The PDK used here is IHP SG13G2 with a modified .lib file: the timing, capacitance and power values were changed, while the .lef, .gds and wire RC files are unchanged. All results below are for the modified .lib, and differ from what the original PDK gives.

## src/rtl/regfile_writeback.sv

```systemverilog
`default_nettype none
// ============================================================================
// Module   : regfile_writeback
// Brief    : Register-file write-port controller: post-reset init sweep of
//            x1..x31, buffered writeback FIFO, RV32I load extension, x0 drop.
// Revision : 1.0
// ============================================================================
module regfile_writeback #(
    parameter int          DEPTH      = 2,
    parameter logic [31:0] INIT_VALUE = 32'h0000_0000,
    parameter bit          SKIP_INIT  = 1'b0
) (
    input  logic        CLK,
    input  logic        RST_N,
    input  logic        IN_VALID,
    output logic        IN_READY,
    input  logic [4:0]  IN_RD,
    input  logic [31:0] IN_DATA,
    input  logic        IN_IS_LOAD,
    input  logic [2:0]  IN_FUNCT3,
    input  logic [1:0]  IN_ADDR_LO,
    input  logic        HOLD,
    output logic [4:0]  A3,
    output logic [31:0] WD3,
    output logic        EN,
    output logic        INIT_DONE,
    output logic        FWD_VALID,
    output logic [4:0]  FWD_RD,
    output logic [31:0] FWD_DATA
);

    localparam int               PTR_W   = $clog2(DEPTH);
    localparam int               CNT_W   = PTR_W + 1;
    localparam logic [CNT_W-1:0] DEPTH_C = CNT_W'(DEPTH);

    typedef enum logic [0:0] {
        ST_INIT = 1'b0,
        ST_RUN  = 1'b1
    } state_t;

    typedef struct packed {
        logic [4:0]  rd;
        logic [31:0] data;
        logic        is_load;
        logic [2:0]  funct3;
        logic [1:0]  addr_lo;
    } entry_t;

    state_t           state_q, state_d;
    logic [4:0]       cnt_q, cnt_d;
    logic             en_q, en_d;
    logic [4:0]       a3_q, a3_d;
    logic [31:0]      wd3_q, wd3_d;
    logic             init_done_q, init_done_d;
    logic [PTR_W-1:0] wr_ptr_q, wr_ptr_d;
    logic [PTR_W-1:0] rd_ptr_q, rd_ptr_d;
    logic [CNT_W-1:0] count_q, count_d;
    entry_t           mem_q [DEPTH];
    entry_t           head;
    entry_t           in_entry;
    logic             push;
    logic             pop;

    function automatic logic [31:0] load_ext(input entry_t e);
        logic [7:0]  b;
        logic [15:0] h;
        logic [31:0] r;
        b = 8'(e.data >> {e.addr_lo, 3'b000});
        h = 16'(e.data >> {e.addr_lo[1], 4'b0000});
        r = e.data;
        if (e.is_load) begin
            case (e.funct3)
                3'b000:  r = {{24{b[7]}}, b};
                3'b001:  r = {{16{h[15]}}, h};
                3'b100:  r = {24'h0, b};
                3'b101:  r = {16'h0, h};
                default: r = e.data;
            endcase
        end
        return r;
    endfunction

    // Ready depends only on registered state so upstream sees no comb path.
    assign IN_READY = init_done_q && (count_q < DEPTH_C);

    assign in_entry = '{rd: IN_RD, data: IN_DATA, is_load: IN_IS_LOAD,
                        funct3: IN_FUNCT3, addr_lo: IN_ADDR_LO};
    assign head     = mem_q[rd_ptr_q];
    assign push     = IN_VALID && IN_READY;
    assign pop      = (state_q == ST_RUN) && (count_q != '0) && !HOLD;

    always_comb begin
        state_d     = state_q;
        cnt_d       = cnt_q;
        en_d        = 1'b0;
        a3_d        = a3_q;
        wd3_d       = wd3_q;
        init_done_d = (state_q == ST_RUN);
        wr_ptr_d    = wr_ptr_q;
        rd_ptr_d    = rd_ptr_q;
        count_d     = count_q;

        case (state_q)
            ST_INIT: begin
                en_d  = 1'b1;
                a3_d  = cnt_q;
                wd3_d = INIT_VALUE;
                cnt_d = cnt_q + 5'd1;
                if (cnt_q == 5'd31) begin
                    state_d = ST_RUN;
                end
            end
            default: begin
                if (pop) begin
                    // x0 entries are consumed but never reach the write port.
                    en_d  = (head.rd != 5'd0);
                    a3_d  = head.rd;
                    wd3_d = load_ext(head);
                end
            end
        endcase

        if (push) begin
            wr_ptr_d = wr_ptr_q + 1'b1;
        end
        if (pop) begin
            rd_ptr_d = rd_ptr_q + 1'b1;
        end
        case ({push, pop})
            2'b10:   count_d = count_q + 1'b1;
            2'b01:   count_d = count_q - 1'b1;
            default: count_d = count_q;
        endcase
    end

    always_ff @(posedge CLK or negedge RST_N) begin
        if (!RST_N) begin
            state_q     <= SKIP_INIT ? ST_RUN : ST_INIT;
            cnt_q       <= 5'd1;
            en_q        <= 1'b0;
            a3_q        <= 5'd0;
            wd3_q       <= 32'd0;
            init_done_q <= 1'b0;
            wr_ptr_q    <= '0;
            rd_ptr_q    <= '0;
            count_q     <= '0;
        end else begin
            state_q     <= state_d;
            cnt_q       <= cnt_d;
            en_q        <= en_d;
            a3_q        <= a3_d;
            wd3_q       <= wd3_d;
            init_done_q <= init_done_d;
            wr_ptr_q    <= wr_ptr_d;
            rd_ptr_q    <= rd_ptr_d;
            count_q     <= count_d;
        end
    end

    // Storage needs no reset: occupancy is tracked by the reset pointers.
    always_ff @(posedge CLK) begin
        if (push) begin
            mem_q[wr_ptr_q] <= in_entry;
        end
    end

    assign EN        = en_q;
    assign A3        = a3_q;
    assign WD3       = wd3_q;
    assign INIT_DONE = init_done_q;
    assign FWD_VALID = en_q;
    assign FWD_RD    = a3_q;
    assign FWD_DATA  = wd3_q;

endmodule
`default_nettype wire

```

## config.mk

```make
export PLATFORM = ihp-sg13g2
export DESIGN_NAME = regfile_writeback
export DESIGN_NICKNAME = d
export VERILOG_FILES = /design/src/rtl/regfile_writeback.sv
export SDC_FILE = /design/constraint.sdc
export NUM_CORES = 1
export LEC_CHECK = 0
export BUFFER_PORTS_ARGS = -buffer_cell sg13g2_buf_2
export CELL_PAD_IN_SITES_DETAIL_PLACEMENT = 1
export CELL_PAD_IN_SITES_GLOBAL_PLACEMENT = 1
export CORE_AREA = 22 22 209 212
export DETAILED_ROUTE_END_ITERATION = 8
export DIE_AREA = 0 0 231 234
export LIB_FILES = /design/modified/sg13g2_stdcell_typ_1p20V_25C.lib
export PLACE_DENSITY_LB_ADDON = 0.1
export SLEW_MARGIN = 10
export SYNTH_ARGS = -nofsm -noshare
export SYNTH_HDL_FRONTEND = slang
export SYNTH_SLANG_ARGS = --single-unit
```

## constraint.sdc

```tcl
create_clock -name CLK -period 2.1 [get_ports CLK]
set_input_delay 0.42 -clock CLK [delete_from_list [all_inputs] [get_ports CLK]]
set_output_delay 0.42 -clock CLK [all_outputs]
set_load 0.02 [all_outputs]
```

## ihp-sg13g2_excerpts/config.mk

```make
# Excerpt of ihp-sg13g2/config.mk
# The design's config.mk overrides what is set with ?=.
export DONT_USE_CELLS += \
sg13g2_lgcp_1 \
sg13g2_sighold \
sg13g2_slgcp_1 \
sg13g2_dfrbp_2
export IO_PLACER_V ?= Metal2
export IO_PLACER_H ?= Metal3
export CORE_MARGIN ?= 17.5
export PLACE_DENSITY ?= 0.65
export MIN_ROUTING_LAYER    ?= Metal2
export MAX_ROUTING_LAYER    ?= Metal5
```

## ihp-sg13g2_excerpts/tech.lef

```lef
# Excerpt of ihp-sg13g2/lef/sg13g2_tech.lef
LAYER Metal2
  TYPE ROUTING ;
  DIRECTION VERTICAL ;
  PITCH 0.48 ;
  WIDTH 0.20 ;
END Metal2
LAYER Metal3
  TYPE ROUTING ;
  DIRECTION HORIZONTAL ;
  PITCH 0.42 ;
  WIDTH 0.20 ;
END Metal3
LAYER Metal4
  TYPE ROUTING ;
  DIRECTION VERTICAL ;
  PITCH 0.48 ;
  WIDTH 0.20 ;
END Metal4
LAYER Metal5
  TYPE ROUTING ;
  DIRECTION HORIZONTAL ;
  PITCH 0.42 ;
  WIDTH 0.20 ;
END Metal5
# Excerpt of ihp-sg13g2/lef/sg13g2_stdcell.lef
SITE CoreSite
  CLASS CORE ;
  SIZE 0.48 BY 3.78 ;
END CoreSite
```

## ihp-sg13g2_excerpts/setRC.tcl

```tcl
# Excerpt of ihp-sg13g2/setRC.tcl
# kohm/um and pF/um, for estimates until the routed wires are extracted.
set_layer_rc -layer Metal2 -resistance 2.53519E-03 -capacitance 1.69121E-04
set_layer_rc -layer Metal3 -resistance 1.54329E-03 -capacitance 1.82832E-04
set_layer_rc -layer Metal4 -resistance 6.31424E-04 -capacitance 1.66454E-04
set_layer_rc -layer Metal5 -resistance 6.84051E-04 -capacitance 8.57431E-05
set_wire_rc -signal -resistance 2.07259E-03 -capacitance 1.73072E-04
set_wire_rc -clock -resistance 2.48603E-03 -capacitance 1.44812E-04
```

## ihp-sg13g2_excerpts/modified/cells.lib

```liberty
/* modified .lib: these are not the original PDK's values */
/* Excerpt of the modified library that the flow read. Cells: for some kinds of gate, the type with
   the most instances after synthesis of run 1. Some cells of the worst setup path after layout of
   run 1 are included. Some of that path's arcs have their delay table, with only the index points
   near the path's slews and loads. Of an arc's conditions, only those that set its delay on the
   path are kept. The other tables are samples, cut to their first index points. Other cells,
   attributes and tables are omitted. */
/* /design/modified/sg13g2_stdcell_typ_1p20V_25C.lib (modified) */
library (sg13g2_stdcell_typ_1p20V_25C) {
  delay_model : table_lookup;
  capacitive_load_unit (1,pf);
  leakage_power_unit : "1pW";
  time_unit : "1ns";
  voltage_unit : "1V";
  nom_voltage : 1.2;
  power_lut_template (POWER_7x7ds1) {
    variable_1 : input_transition_time;
    variable_2 : total_output_net_capacitance;
  }
  lu_table_template (TIMING_DELAY_7x7ds1) {
    variable_1 : input_net_transition;
    variable_2 : total_output_net_capacitance;
  }
  power_lut_template (passive_POWER_7x1ds1) {
    variable_1 : input_transition_time;
  }
  cell (sg13g2_a221oi_1) {
    area : 14.5152;
    cell_leakage_power : 220.998;
    pin (Y) {
      direction : "output";
      function : "!((A1*A2)+(B1*B2)+C1)";
      max_capacitance : 0.3;
      timing () {
        related_pin : "A1";
        timing_sense : negative_unate;
        timing_type : combinational;
        when : "(A2 * !B1 * !B2 * !C1)";
        cell_fall (TIMING_DELAY_7x7ds1) {
          index_1 ("0.0186, 0.0966, 0.174");
          index_2 ("0.001, 0.0234, 0.039");
          values ( \
            "0.0338654, 0.0999247, 0.143182", \
            "0.0577043, 0.127725, 0.171092", \
            "0.0737345, 0.153134, 0.198148" \
          );
        }
      }
    }
    pin (A1) {
      direction : "input";
      capacitance : 0.00355986;
    }
    pin (A2) {
      direction : "input";
      capacitance : 0.00360296;
    }
    pin (B1) {
      direction : "input";
      capacitance : 0.00350944;
    }
    pin (B2) {
      direction : "input";
      capacitance : 0.00362471;
    }
    pin (C1) {
      direction : "input";
      capacitance : 0.00342708;
    }
  }
  cell (sg13g2_and2_1) {
    area : 9.072;
    cell_leakage_power : 189.902;
    pin (X) {
      direction : "output";
      function : "(A*B)";
      max_capacitance : 0.3;
      timing () {
        related_pin : "A";
        timing_sense : positive_unate;
        timing_type : combinational;
        cell_rise (TIMING_DELAY_7x7ds1) {
          index_1 ("0.0186, 0.0966, 0.174");
          index_2 ("0.001, 0.0234, 0.039");
          values ( \
            "0.0669605, 0.136433, 0.180573", \
            "0.0994721, 0.169927, 0.213991", \
            "0.120807, 0.192097, 0.236388" \
          );
        }
      }
    }
    pin (A) {
      direction : "input";
      capacitance : 0.0031782;
    }
    pin (B) {
      direction : "input";
      capacitance : 0.00317015;
    }
  }
  cell (sg13g2_buf_1) {
    area : 7.2576;
    cell_leakage_power : 121.349;
    pin (X) {
      direction : "output";
      function : "A";
      max_capacitance : 0.3;
      timing () {
        related_pin : "A";
        timing_sense : positive_unate;
        timing_type : combinational;
        cell_rise (TIMING_DELAY_7x7ds1) {
          index_1 ("0.0186, 0.0966, 0.174, 0.3294");
          index_2 ("0.0234, 0.039, 0.0648, 0.108");
          values ( \
            "0.104937, 0.144591, 0.210045, 0.319382", \
            "0.135797, 0.175516, 0.240868, 0.350372", \
            "0.155409, 0.195052, 0.260514, 0.369871", \
            "0.184461, 0.224029, 0.289195, 0.398424" \
          );
        }
      }
    }
    pin (A) {
      direction : "input";
      capacitance : 0.00208232;
    }
  }
  cell (sg13g2_dfrbpq_1) {
    area : 48.9888;
    cell_leakage_power : 551.357;
    pin (Q) {
      direction : "output";
      function : "IQ";
      max_capacitance : 0.3;
      timing () {
        related_pin : "CLK";
        timing_sense : non_unate;
        timing_type : rising_edge;
        cell_rise (TIMING_DELAY_7x7ds1) {
          index_1 ("0.0186, 0.0966");
          index_2 ("0.001, 0.0234");
          values ( \
            "0.0922241, 0.130718", \
            "0.114391, 0.153224" \
          );
        }
      }
    }
    pin (CLK) {
      direction : "input";
      capacitance : 0.00315744;
      internal_power () {
        rise_power (passive_POWER_7x1ds1) {
          index_1 ("0.0186, 0.0966, 0.174");
          values ( \
            "0.00850604, 0.00820859, 0.00822891" \
          );
        }
      }
    }
    pin (D) {
      direction : "input";
      capacitance : 0.00161837;
    }
    pin (RESET_B) {
      direction : "input";
      capacitance : 0.00579879;
    }
    ff (IQ,IQN) {
      clear : "RESET_B'";
      clocked_on : "CLK";
      next_state : "D";
    }
  }
  cell (sg13g2_inv_1) {
    area : 5.4432;
    cell_leakage_power : 124.116;
    pin (Y) {
      direction : "output";
      function : "!(A)";
      max_capacitance : 0.3;
      timing () {
        related_pin : "A";
        timing_sense : negative_unate;
        timing_type : combinational;
        cell_rise (TIMING_DELAY_7x7ds1) {
          index_1 ("0.0186, 0.0966");
          index_2 ("0.001, 0.0234, 0.039");
          values ( \
            "0.0148066, 0.0611258, 0.0922586", \
            "0.02868, 0.0917129, 0.124086" \
          );
        }
      }
    }
    pin (A) {
      direction : "input";
      capacitance : 0.00352696;
    }
  }
  cell (sg13g2_mux2_1) {
    area : 18.144;
    cell_leakage_power : 480.361;
    pin (X) {
      direction : "output";
      function : "(!S*A0)+(S*A1)";
      max_capacitance : 0.3;
      timing () {
        related_pin : "S";
        timing_sense : negative_unate;
        timing_type : combinational;
        when : "(A0 * !A1)";
        cell_fall (TIMING_DELAY_7x7ds1) {
          index_1 ("0.0186, 0.0966, 0.174, 0.3294");
          index_2 ("0.001, 0.0234, 0.039");
          values ( \
            "0.127518, 0.188309, 0.221546", \
            "0.158233, 0.218957, 0.252306", \
            "0.177805, 0.238421, 0.271907", \
            "0.205879, 0.266582, 0.299976" \
          );
        }
      }
      internal_power () {
        related_pin : "S";
        rise_power (POWER_7x7ds1) {
          index_1 ("0.0186, 0.0966");
          index_2 ("0.001, 0.0234, 0.039");
          values ( \
            "0.00726142, 0.0075659, 0.0075879", \
            "0.00718834, 0.00747738, 0.0075241" \
          );
        }
      }
    }
    pin (A0) {
      direction : "input";
      capacitance : 0.00244688;
    }
    pin (A1) {
      direction : "input";
      capacitance : 0.00253846;
    }
    pin (S) {
      direction : "input";
      capacitance : 0.00444427;
    }
  }
  cell (sg13g2_mux2_2) {
    area : 19.9584;
    pin (X) {
      direction : "output";
      function : "(!S*A0)+(S*A1)";
      max_capacitance : 0.6;
      timing () {
        related_pin : "A0";
        timing_sense : positive_unate;
        timing_type : combinational;
        cell_fall (TIMING_DELAY_7x7ds1) {
          index_1 ("0.0186, 0.0966");
          index_2 ("0.001, 0.0468");
          values ( \
            "0.107956, 0.189168", \
            "0.138546, 0.219967" \
          );
        }
      }
    }
    pin (A0) {
      direction : "input";
      capacitance : 0.00243943;
    }
    pin (A1) {
      direction : "input";
      capacitance : 0.00253024;
    }
    pin (S) {
      direction : "input";
      capacitance : 0.00443712;
    }
  }
  cell (sg13g2_nand2_1) {
    area : 7.2576;
    cell_leakage_power : 151.117;
    pin (Y) {
      direction : "output";
      function : "!(A*B)";
      max_capacitance : 0.3;
      timing () {
        related_pin : "A";
        timing_sense : negative_unate;
        timing_type : combinational;
        cell_rise (TIMING_DELAY_7x7ds1) {
          index_1 ("0.0186, 0.0966");
          index_2 ("0.001, 0.0234");
          values ( \
            "0.0159026, 0.0608022", \
            "0.0305939, 0.0906591" \
          );
        }
      }
      internal_power () {
        related_pin : "B";
        rise_power (POWER_7x7ds1) {
          index_1 ("0.0186, 0.0966");
          index_2 ("0.001, 0.0234, 0.039");
          values ( \
            "0.00214833, 0.00231082, 0.00228364", \
            "0.00198032, 0.00216089, 0.00216662" \
          );
        }
      }
    }
    pin (A) {
      direction : "input";
      capacitance : 0.00277049;
    }
    pin (B) {
      direction : "input";
      capacitance : 0.002859;
    }
  }
  cell (sg13g2_nor2b_1) {
    area : 9.072;
    cell_leakage_power : 182.361;
    pin (Y) {
      direction : "output";
      function : "!(A+!B_N)";
      max_capacitance : 0.3;
      timing () {
        related_pin : "B_N";
        timing_sense : positive_unate;
        timing_type : combinational;
        cell_fall (TIMING_DELAY_7x7ds1) {
          index_1 ("0.0186, 0.0966");
          index_2 ("0.001, 0.0234");
          values ( \
            "0.043018, 0.0824309", \
            "0.0673964, 0.107671" \
          );
        }
      }
    }
    pin (A) {
      direction : "input";
      capacitance : 0.00245572;
    }
    pin (B_N) {
      direction : "input";
      capacitance : 0.00190338;
    }
  }
  cell (sg13g2_nor4_2) {
    area : 21.7728;
    pin (Y) {
      direction : "output";
      function : "!(A+B+C+D)";
      max_capacitance : 0.6;
      timing () {
        related_pin : "C";
        timing_sense : negative_unate;
        timing_type : combinational;
        cell_rise (TIMING_DELAY_7x7ds1) {
          index_1 ("0.0186, 0.0966");
          index_2 ("0.001, 0.0468, 0.078");
          values ( \
            "0.0667874, 0.267549, 0.402192", \
            "0.0840705, 0.286619, 0.421669" \
          );
        }
      }
    }
    pin (A) {
      direction : "input";
      capacitance : 0.00483746;
    }
    pin (B) {
      direction : "input";
      capacitance : 0.00480241;
    }
    pin (C) {
      direction : "input";
      capacitance : 0.00476453;
    }
    pin (D) {
      direction : "input";
      capacitance : 0.00464853;
    }
  }
  cell (sg13g2_o21ai_1) {
    area : 9.072;
    cell_leakage_power : 205.157;
    pin (Y) {
      direction : "output";
      function : "!((A1+A2)*B1)";
      max_capacitance : 0.3;
      timing () {
        related_pin : "A1";
        timing_sense : negative_unate;
        timing_type : combinational;
        cell_rise (TIMING_DELAY_7x7ds1) {
          index_1 ("0.0186, 0.0966, 0.174");
          index_2 ("0.001, 0.0234");
          values ( \
            "0.0668415, 0.223627", \
            "0.0953483, 0.256032", \
            "0.113884, 0.283765" \
          );
        }
      }
    }
    pin (A1) {
      direction : "input";
      capacitance : 0.00367499;
    }
    pin (A2) {
      direction : "input";
      capacitance : 0.00364125;
    }
    pin (B1) {
      direction : "input";
      capacitance : 0.0034985;
    }
  }
  cell (sg13g2_or3_1) {
    area : 12.7008;
    cell_leakage_power : 151.185;
    pin (X) {
      direction : "output";
      function : "(A+B+C)";
      max_capacitance : 0.3;
      timing () {
        related_pin : "A";
        timing_sense : positive_unate;
        timing_type : combinational;
        cell_rise (TIMING_DELAY_7x7ds1) {
          index_1 ("0.0186, 0.0966");
          index_2 ("0.001, 0.0234, 0.039");
          values ( \
            "0.0387338, 0.0793182, 0.105544", \
            "0.0632652, 0.104086, 0.130288" \
          );
        }
      }
    }
    pin (A) {
      direction : "input";
      capacitance : 0.0022051;
    }
    pin (B) {
      direction : "input";
      capacitance : 0.00214849;
    }
    pin (C) {
      direction : "input";
      capacitance : 0.00204262;
    }
  }
  cell (sg13g2_tiehi) {
    area : 7.2576;
    cell_leakage_power : 70.8406;
    pin (L_HI) {
      direction : "output";
      function : "1";
    }
  }
  cell (sg13g2_xnor2_1) {
    area : 14.5152;
    cell_leakage_power : 372.005;
    pin (Y) {
      direction : "output";
      function : "!(A^B)";
      max_capacitance : 0.3;
      timing () {
        related_pin : "A";
        timing_sense : non_unate;
        timing_type : combinational;
        cell_rise (TIMING_DELAY_7x7ds1) {
          index_1 ("0.0186, 0.0966");
          index_2 ("0.001, 0.0234, 0.039");
          values ( \
            "0.041885, 0.14354, 0.212787", \
            "0.0630921, 0.168309, 0.237837" \
          );
        }
      }
    }
    pin (A) {
      direction : "input";
      capacitance : 0.00584666;
    }
    pin (B) {
      direction : "input";
      capacitance : 0.00529184;
    }
  }
}
```

# results with the modified .lib
# --- The excerpt's cells in the synthesized netlist of run 1 ---
synth_cell_usage:
  columns: ["lib_cell", "n", "total_area_um2"]
  rows:
  - ["mux2_1", 139, 2522.0]
  - ["dfrbpq_1", 135, 6613.5]
  - ["nand2_1", 59, 428.2]
  - ["buf_1", 55, 399.2]
  - ["a221oi_1", 28, 406.4]
  - ["nor2b_1", 28, 254.0]
  - ["o21ai_1", 9, 81.6]
  - ["xnor2_1", 8, 116.1]
  - ["inv_1", 6, 32.7]
  - ["and2_1", 4, 36.3]
  - ["nor4_2", 2, 43.5]
  - ["mux2_2", 1, 20.0]
  - ["or3_1", 1, 12.7]
  - ["tiehi", 1, 7.3]
  - ["types not in the excerpt (17)", 103, 1096.7]
  - ["total", 579, 12070.2]

# --- Slew, load and delay along the final worst setup path of run 1 ---
# Loads are pin plus wire capacitance. Wire resistance can move a delay away from a plain table lookup.
layout_launch:
  path_kind: "reg2reg"
  launch_clk_at_ns: 0.3187
layout_arcs:
  columns: ["lib_cell", "pins", "edges", "wire_delay_in_ns", "input_slew_ns", "fanout", "load_cap_pF", "arc_delay_ns"]
  rows:
  - ["dfrbpq_1", "CLK->Q", "rise->rise", 0.0000, 0.0236, 4, 0.0174, 0.1218]
  - ["buf_1", "A->X", "rise->rise", 0.0002, 0.0465, 8, 0.0414, 0.1613]
  - ["mux2_1", "S->X", "rise->fall", 0.0011, 0.1583, 3, 0.0262, 0.2399]
  - ["mux2_2", "A0->X", "fall->fall", 0.0009, 0.0904, 4, 0.0167, 0.1640]
  - ["nor2b_1", "B_N->Y", "fall->fall", 0.0002, 0.0514, 2, 0.0107, 0.0704]
  - ["nor4_2", "C->Y", "fall->rise", 0.0001, 0.0383, 8, 0.0419, 0.2500]
  - ["buf_1", "A->X", "rise->rise", 0.0012, 0.2885, 8, 0.0402, 0.2192]
  - ["a221oi_1", "A1->Y", "rise->fall", 0.0008, 0.1547, 1, 0.0051, 0.0837]
layout_capture:
  t_arrival_ns: 1.6336
  t_required_ns: 2.3387
  path_slack_ns: 0.7051

# results with the modified .lib
==> results of run 1 <==
-- cell type report --
class | count | area (um2) | area share, %
timing repair buffer | 179 | 1526 | 10.11
sequential | 135 | 6613 | 43.80
inverter | 6 | 32.66 | 0.2163
clock buffer | 56 | 1606 | 10.64
tie | 86 | 624.2 | 4.134
multi-input combinational | 358 | 4696 | 31.10
-- Yosys cell counts, drive strengths merged (7+ instances only) --
| cell type | instances | area, um2 |
|---|---|---|
| nand2 | 59 | 428.2 |
| o21ai | 9 | 81.65 |
| a221oi | 28 | 406.4 |
| xnor2 | 8 | 116.1 |
| dfrbpq | 135 | 6613 |
| nor2 | 9 | 68.95 |
| mux2 | 140 | 2542 |
| nor2b | 29 | 266.7 |
| buf | 79 | 722.1 |
| a21oi | 20 | 181.4 |
| nand3 | 8 | 72.58 |
| a22oi | 27 | 292.9 |
| nand2b | 7 | 63.50 |
-- per-stage QoR --
stage / utilization, % / power (mW) / instances / instance area, um2 / hold slack, ns
final: 42.78 / 10.98 / 820 / 15100 / 0.1823
after floorplan: - / 7.417 / 664 / 12690 / 0.1116
after global routing: 42.78 / 11.72 / 820 / 15100 / 0.1902
after global placement: 38.23 / 8.577 / 764 / 13490 / 0.1735
after detailed placement: 38.23 / 8.663 / 764 / 13490 / 0.1766
after CTS: 42.78 / 11.12 / 820 / 15100 / 0.1823
-- layer usage --
layer | vias to the layer above | GRT usage [%] | share of wire, %
Metal5 | - | 0 | 0
Metal2 | 2255 | 15.44 | 50
Metal4 | 0 | 0 | 0.55
Metal3 | 25 | 12.15 | 49
Metal1 | 2539 | - | -
-- placed cells by master, fill, tap and decap left out, drive strengths merged --
master,Yosys,routed
dfrbpq,135,135
nor2b,29,29
a21o,1,1
tiehi,1,86
mux2,140,140
nand3,8,8
a22oi,27,27
and3,1,1
o21ai,9,9
buf,79,235
or3,1,1
inv,6,6
nand3b,1,1
nand2,59,59
a21oi,20,20
nor4,3,3
a221oi,28,28
xnor2,8,8
xor2,1,1
nor2,9,9
and2,4,4
nor3,2,2
nand2b,7,7
-- kinds of logic after synthesis --
kind of cell / count (synthesis) / synth area share, %
muxes: 140 / 21.06
and+or+nand+nor: 124 / 8.674
AOI/OAI and AO/OA: 85 / 8.079
xor gates and xnor gates: 9 / 1.082
DFF: 135 / 54.79
other: 1 / 0.06013
buffers and inverters: 85 / 6.253
-- path summary, 6_finish.rpt --
kind                       startpoint            to  slack, ns  cells after the start
max in group asynchronous       RST_N  FWD_DATA[22]       1.34                      3
min                          cnt_q[0]      cnt_q[0]       0.18                      1
max                          rd_ptr_q  FWD_DATA[22]       0.71                      7
min reg2reg                  cnt_q[0]      cnt_q[0]       0.18                      1
min in group asynchronous       RST_N         A3[1]       0.30                      1
max reg2reg                  rd_ptr_q  FWD_DATA[22]       0.71                      7
-- sequential cells by signal, indices dropped and copies added (netlist names) --
name / count
EN: 1
INIT_DONE: 1
rd_ptr_q: 1
mem_q: 86
wr_ptr_q: 1
init_done_d: 1
A3: 5
cnt_q: 5
FWD_DATA: 32
count_q: 2
-- power by group --
| group | internal (mW) | switching [mW] | total (mW) |
|---|---|---|---|
| Sequential | 4.00 | 0.513 | 4.51 |
| Combinational | 1.73 | 2.32 | 4.05 |
| Clock | 1.42 | 0.982 | 2.41 |
==> summary.txt, run 1 <==
Yosys
  • Gate Count Post-Synth: ~580
  • Ys flop type: dfrbpq_1
  • Register area share after synthesis: 54.79%
  • Yosys reg bits: 135
  • Count of cell types in the netlist: 31
  • Synth Cell Area: 0.01207 mm2
  • YS warnings: 1
  • Syn Area/Cell: 20.85 um2

Detailed routing
  • Iter 0 DRT Violations: 185
  • Vias per Instance: 5.877
  • Drt wl/cell: between 30 and 40 um
  • DRC Markers: 0
  • Metal2 wire length: 13740 um
  • Vias: between 4000 and 5000
  • DRT Wirelength: 27360 um
  • 1st-pass router iterations: 5
  • Metal3 wire len: 13470 um
  • Metal4 Routed Length: 150 um
  • Antenna Violating Nets Remaining: 0

Global route
  • Initial antenna violation count: 0
  • Vias in the first global route: ~5500
  • Global-route wire length before repair: a little over 40000 um
  • Pin count of the biggest net entering global routing: 17
  • Total grt overflow: 0
  • Total Routing Usage GR: under 10%

Worst hold path
  • Min-Delay Path Class: reg -> reg

Place
  • Post-place setup slack: 0.6305 ns
  • I/O Buffers: around 120
  • Post-DP HPWL: approximately 22000 um
  • Placer Congestion: 0.5525

Status
  • Failing checks: fanout limit
  • Outcome: finished with violations

STA
  • Max-slew violations: 0
  • Max Fclk: 716.9 MHz
  • RSZ-0062 raised after global routing: false
  • Final hold violations: 0
  • Worst slew margin: 83.85%
  • Final worst setup slack: just over 0.7 ns
  • Tcrit/Tclk final: 66.43%
  • Layout Skew: 0.01213 ns
  • Worst-Margin Slew: around 0.41 ns
  • Final TNS setup: 0 ns
  • Final min period: 1.395 ns
  • Final setup fails: 0
  • Max-fanout violation count: 1

Finish
  • Filler instances: 2314
  • Layout Nets: 862
  • Share of layout cells above drive strength 1: 22.68%
  • Ant. Diodes: 0
  • Area grow syn2layout: 25.07%

Floorplan
  • Tap cells: 0
  • I/O Pins: 125
  • Die area: 0.05405 mm2
  • Die width: 231 um
  • Die Y: 234 um
  • Core area: 0.03529 mm2
  • Starting density of the core: about 34%
  • Site Rows: 50

Setup path
  • Most frequent CP cell: buf_1
  • Slowest cell on the critical path: nor4_2
  • CP endpoint kind: flip-flop
  • Critical path type: reg -> reg
  • Worst EP arrival: ~1.6 ns
  • Critical path buffer and inverter count: 2
  • CP delay by family, top: multiplexers
  • Worst path max stage delay: 0.25 ns
  • Startpoint Class: flip-flop
  • Crit path max fanout: 8
  • Required @ worst endpoint: 2.34 ns
  • Crit-path cells: buf_1, mux2_1, mux2_2, nor2b_1, nor4_2, buf_1, a221oi_1

Clocking
  • CTS clk-pin slew, worst paths: 0.02 ns
  • CTS buffer count: 49
  • Max Root-Sink Buffers: 3
  • H-tree depth: 5
  • Clock Tree Root: buf_8
  • Worst-skew pair later-pin latency: 0.33 ns
  • Postcts setup bufs: 0
  • CTS tree: built
  • Clock sink total: 135
  • CTS-repair resized insts: 0
  • CTS Hold Bufs: 0

Pwr
  • P per Cell Area: 726.9 mW/mm2
  • Max rail drop VDD: 6.575 mV
  • Leak Pwr: 1609 nW

Flow run
  • Max cap viols: 0
Note: power is estimated with default switching activity, not from simulation.
==> run 2: changes to the inputs <==
Clock period 2.1 ns to 1.4 ns, I/O delays scaled along.
# results with the modified .lib
==> summary.txt, run 2 (synthesized netlist as in run 1, its figures left out) <==
Detailed routing
  • 1st-pass router iterations: 4
  • Vias per Instance: roughly 6.0
  • DRT Wirelength: 28320 um
  • Antenna Violating Nets Remaining: 0
  • Drt wl/cell: about 34 um
  • Vias: 4958
  • Iter 0 DRT Violations: around 180
  • DRC Markers: 0

Clocking
  • Postcts setup bufs: 0
  • CTS Hold Bufs: 0
  • H-tree depth: 5
  • Max Root-Sink Buffers: 3
  • Worst-skew pair later-pin latency: 0.32 ns
  • Clock sink total: 135
  • CTS tree: built
  • Clock Tree Root: buf_8
  • CTS buffer count: 49
  • CTS-repair resized insts: 0
  • CTS clk-pin slew, worst paths: 0.02 ns

Finish
  • Post-layout util: 43.10%
  • Layout Nets: 868
  • Ant. Diodes: 0
  • Commonest cells after routing, fill and taps aside: mux2_1, dfrbpq_1, buf_2
  • Biggest register: mem_q
  • Area grow syn2layout: 26.00%
  • Filler instances: 2312
  • Share of layout cells above drive strength 1: 23.85%
  • Max FFs per register: 86
  • Fin area: 0.01521 mm2
  • Commonest non-fill, non-tap cell in the layout: mux2_1

Setup path
  • Depth of the worst register-to-register path: 7
  • Crit path max fanout: 7
  • Required @ worst endpoint: 1.64 ns
  • R2R Path Start: rd_ptr_q
  • Critical path type: reg -> reg
  • R2r endpoint: FWD_DATA[18]
  • Reg2reg setup slack: approximately 0.19 ns
  • CP endpoint kind: flip-flop
  • Worst EP arrival: 1.46 ns
  • Crit path launch: rd_ptr_q
  • Startpoint Class: flip-flop

Floorplan
  • Die Y: 234 um
  • Starting density of the core: 34.21%
  • Die area: 0.05405 mm2
  • I/O Pins: 125
  • Core area: approximately 0.035 mm2
  • Site Rows: 50
  • Die width: roughly 230 um
  • Tap cells: 0

Global route
  • Global-route wire length before repair: 42360 um
  • Pin count of the biggest net entering global routing: 17
  • Total Routing Usage GR: 7.031%
  • Initial antenna violation count: 0
  • Vias in the first global route: 5554
  • Total grt overflow: 0

STA
  • Worst-Margin Slew: 0.3506 ns
  • Final min period: 1.213 ns
  • Max-slew violations: 0
  • Worst slew margin: 86.02%
  • Final TNS setup: 0 ns
  • WHS: roughly 0.10 ns
  • Final hold violations: 0
  • RSZ-0062 raised after global routing: false
  • Tcrit/Tclk final: 86.61%
  • Layout Skew: 0.005788 ns
  • Final setup fails: 0
  • Max Fclk: 824.7 MHz
  • Max-fanout violation count: 1

Place
  • Post-DP HPWL: around 23000 um
  • Cell Area, Placed: roughly 0.014 mm2
  • I/O Buffers: 124
  • Placer Congestion: 0.5529

Pwr
  • P per Cell Area: 1089 mW/mm2
  • Max rail drop VDD: 8.060 mV
  • Leak Pwr: 1599 nW
  • Total power: 16.57 mW

Flow run
  • Max cap viols: 0

Worst hold path
  • Worst Hold End: mem_q[1][2]
  • Hold path depth: 3
  • Min-delay src: IN_FUNCT3[0]
  • Min-Delay Path Class: in -> reg

Status
  • Failing checks: fanout limit
  • Outcome: finished with violations
run 2: stage by stage:
stage          cells  setup WS, ns
6_report         826        0.1875
5_1_grt          826       0.09124
4_1_cts          826        0.1861
3_5_place_dp     770        0.1983
3_3_place_gp     770        0.2428
2_1_floorplan    664        0.4397
run 2: critical path: stages (launching register included):
cell      delay, ns
dfrbpq_1       0.15
buf_1          0.15
mux2_1         0.21
nor2_1         0.06
nor4_2         0.05
nor4_2         0.29
buf_1          0.16
a221oi_1       0.06
run 2: where the power goes:
part | internal, mW | switching (mW) | total [mW]
registers | 6.00 | 0.814 | 6.82
logic | 2.65 | 3.52 | 6.18
clock network | 2.13 | 1.44 | 3.58
run 2: worst max-delay path by stage:
stage,endpoint,slack [ns]
5_1_grt,FWD_DATA[5],0.09
6_report,FWD_DATA[18],0.19
3_5_place_dp,FWD_DATA[18],0.20
4_1_cts,FWD_DATA[18],0.19
3_3_place_gp,FWD_DATA[4],0.24
2_1_floorplan,FWD_DATA[22],0.44
run 2: routing by layer:
| metal | wire (um) | track usage [%] | vias up |
|---|---|---|---|
| Metal4 | 558 | 0 | 0 |
| Metal5 | 0 | 0 | - |
| Metal3 | 13940 | 12.30 | 61 |
| Metal1 | - | - | 2547 |
| Metal2 | 13820 | 16.23 | 2350 |
run 2: area by class of cell:
| type | count | area, um2 | area share [%] |
|---|---|---|---|
| clock buffer | 56 | 1606 | 10.56 |
| timing repair buffer | 185 | 1638 | 10.77 |
| inverter | 6 | 32.66 | 0.2147 |
| tie | 86 | 624.2 | 4.104 |
| sequential | 135 | 6613 | 43.48 |
| multi-input combinational | 358 | 4696 | 30.87 |
==> run 3: changes to the inputs <==
Settings changed: CTS_BUF_LIST from default to sg13g2_buf_4.
# results with the modified .lib
==> summary.txt, run 3 (synthesized netlist as in run 1, its figures left out) <==
Status
  • Outcome: finished with violations
  • Failing checks: fanout limit

Global route
  • Vias in the first global route: 5561
  • Total Routing Usage GR: 6.972%
  • Pin count of the biggest net entering global routing: 17
  • Total grt overflow: 0
  • Initial antenna violation count: 0
  • Global-route wire length before repair: ~42000 um

STA
  • Final hold violations: 0
  • Max Fclk: between 800 and 900 MHz
  • Max-slew violations: 0
  • Final worst setup slack: approximately 0.19 ns
  • Worst slew margin: 86.74%
  • Final TNS setup: 0 ns
  • WHS: slightly below 0.08 ns
  • Tcrit/Tclk final: 86.49%
  • RSZ-0062 raised after global routing: false
  • Final setup fails: 0
  • Final min period: 1.211 ns
  • Worst-Margin Slew: 0.3324 ns
  • Layout Skew: 0.01026 ns
  • Max-fanout violation count: 1

Clocking
  • Clock Tree Root: buf_4
  • CTS-repair resized insts: 0
  • CTS tree: built
  • CTS clk-pin slew, worst paths: 0.04 ns
  • Postcts setup bufs: 0
  • Max Root-Sink Buffers: 3
  • H-tree depth: 5
  • Clock sink total: around 140
  • CTS Hold Bufs: 0
  • CTS buffer count: 49
  • Worst-skew pair later-pin latency: 0.35 ns

Finish
  • Commonest cells after routing, fill and taps aside: mux2_1, dfrbpq_1, buf_2
  • Biggest register: mem_q
  • Layout Nets: 868
  • Max FFs per register: 86
  • Fin area: 0.01442 mm2
  • Ant. Diodes: 0
  • Area grow syn2layout: 19.43%
  • Share of layout cells above drive strength 1: between 20% and 30%
  • Commonest non-fill, non-tap cell in the layout: mux2_1

Worst hold path
  • Min-Delay Path Class: in -> reg

Detailed routing
  • Vias per Instance: ~6.0
  • Drt wl/cell: 33.94 um
  • Iter 0 DRT Violations: 199
  • DRC Markers: 0
  • Vias: 4942
  • DRT Wirelength: 28030 um
  • Antenna Violating Nets Remaining: 0
  • 1st-pass router iterations: 4

Setup path
  • Startpoint Class: flip-flop
  • CP endpoint kind: flip-flop
  • Crit path max fanout: 7
  • Required @ worst endpoint: roughly 1.7 ns
  • Critical path type: reg -> reg
  • Reg2reg setup slack: around 0.19 ns
  • Worst EP arrival: 1.48 ns

Pwr
  • P per Cell Area: 1035 mW/mm2
  • Clock network fraction of total power: 13.2%
  • Leak Pwr: 1628 nW
  • Reg power frac: 45.5%
  • Sw power: approximately 5.4 mW
  • Internal power: around 9.5 mW
  • Switch share: 36.24%
  • Max rail drop VDD: between 9 and 10 mV
  • Combinational power share: about two fifths

Place
  • Post-DP HPWL: 22540 um
  • I/O Buffers: ~120
  • Placer Congestion: around 0.55
  • Post-place setup slack: around 0.20 ns
  • Cell Area, Placed: 0.01360 mm2

Floorplan
  • Starting density of the core: 34.21%
  • Die area: approximately 0.054 mm2
  • Core area: 0.03529 mm2
  • Die Y: 234 um
  • Die width: 231 um
  • I/O Pins: 125
  • Tap cells: 0
  • Site Rows: 50

Flow run
  • Max cap viols: 0
run 3: changes by cell type in the layout (fill, tap and decap cells not counted):
cell	before	now
buf_16	16	0
buf_4	8	57
buf_8	36	3
run 3: stage by stage:
stage | instances | total power, mW | utilization, %
6_report | 826 | 14.93 | 40.85
5_1_grt | 826 | 16.02 | 40.85
4_1_cts | 826 | 15.14 | 40.85
3_5_place_dp | 770 | 13.12 | 38.55
3_3_place_gp | 770 | 12.95 | 38.55
2_1_floorplan | 664 | 11.12 | -
run 3: worst paths after layout:
kind | from | endpoint | cells after the start
max | rd_ptr_q | FWD_DATA[18] | 7
min | IN_FUNCT3[0] | mem_q[0][2] | 3
max reg2reg | rd_ptr_q | FWD_DATA[18] | 7
min reg2reg | init_done_d | INIT_DONE | 0
max in group asynchronous | RST_N | FWD_DATA[10] | 3
min in group asynchronous | RST_N | FWD_DATA[0] | 1
run 3: routing by layer:
metal / track usage [%] / wire, um
Metal2: 15.88 / 13660
Metal3: 12.36 / 13960
Metal4: 0 / 412
Metal5: 0 / 5
run 3: area by class of cell:
type / instances / area [um2]
tie: 86 / 624.2
sequential: 135 / 6613
fill: 2372 / 20870
inverter: 6 / 32.66
multi-input combinational: 358 / 4696
clock buffer: 56 / 812.9
timing repair buffer: 185 / 1638
run 3: power groups by stage:
stage | Sequential [mW] | Combinational [mW] | Clock (mW)
after global placement | 6.85 | 6.10 | 0
after CTS | 6.86 | 6.25 | 2.02
final | 6.80 | 6.15 | 1.98
after detailed placement | 6.90 | 6.22 | 0
after global routing | 7.01 | 6.79 | 2.22
after floorplan | 6.78 | 4.35 | 0
run 3: critical path, stage by stage (launching register included):
cell	delay, ns
dfrbpq_1	0.16
buf_1	0.15
mux2_1	0.21
nor2_1	0.06
nor4_2	0.05
nor4_2	0.29
buf_1	0.16
a221oi_1	0.06
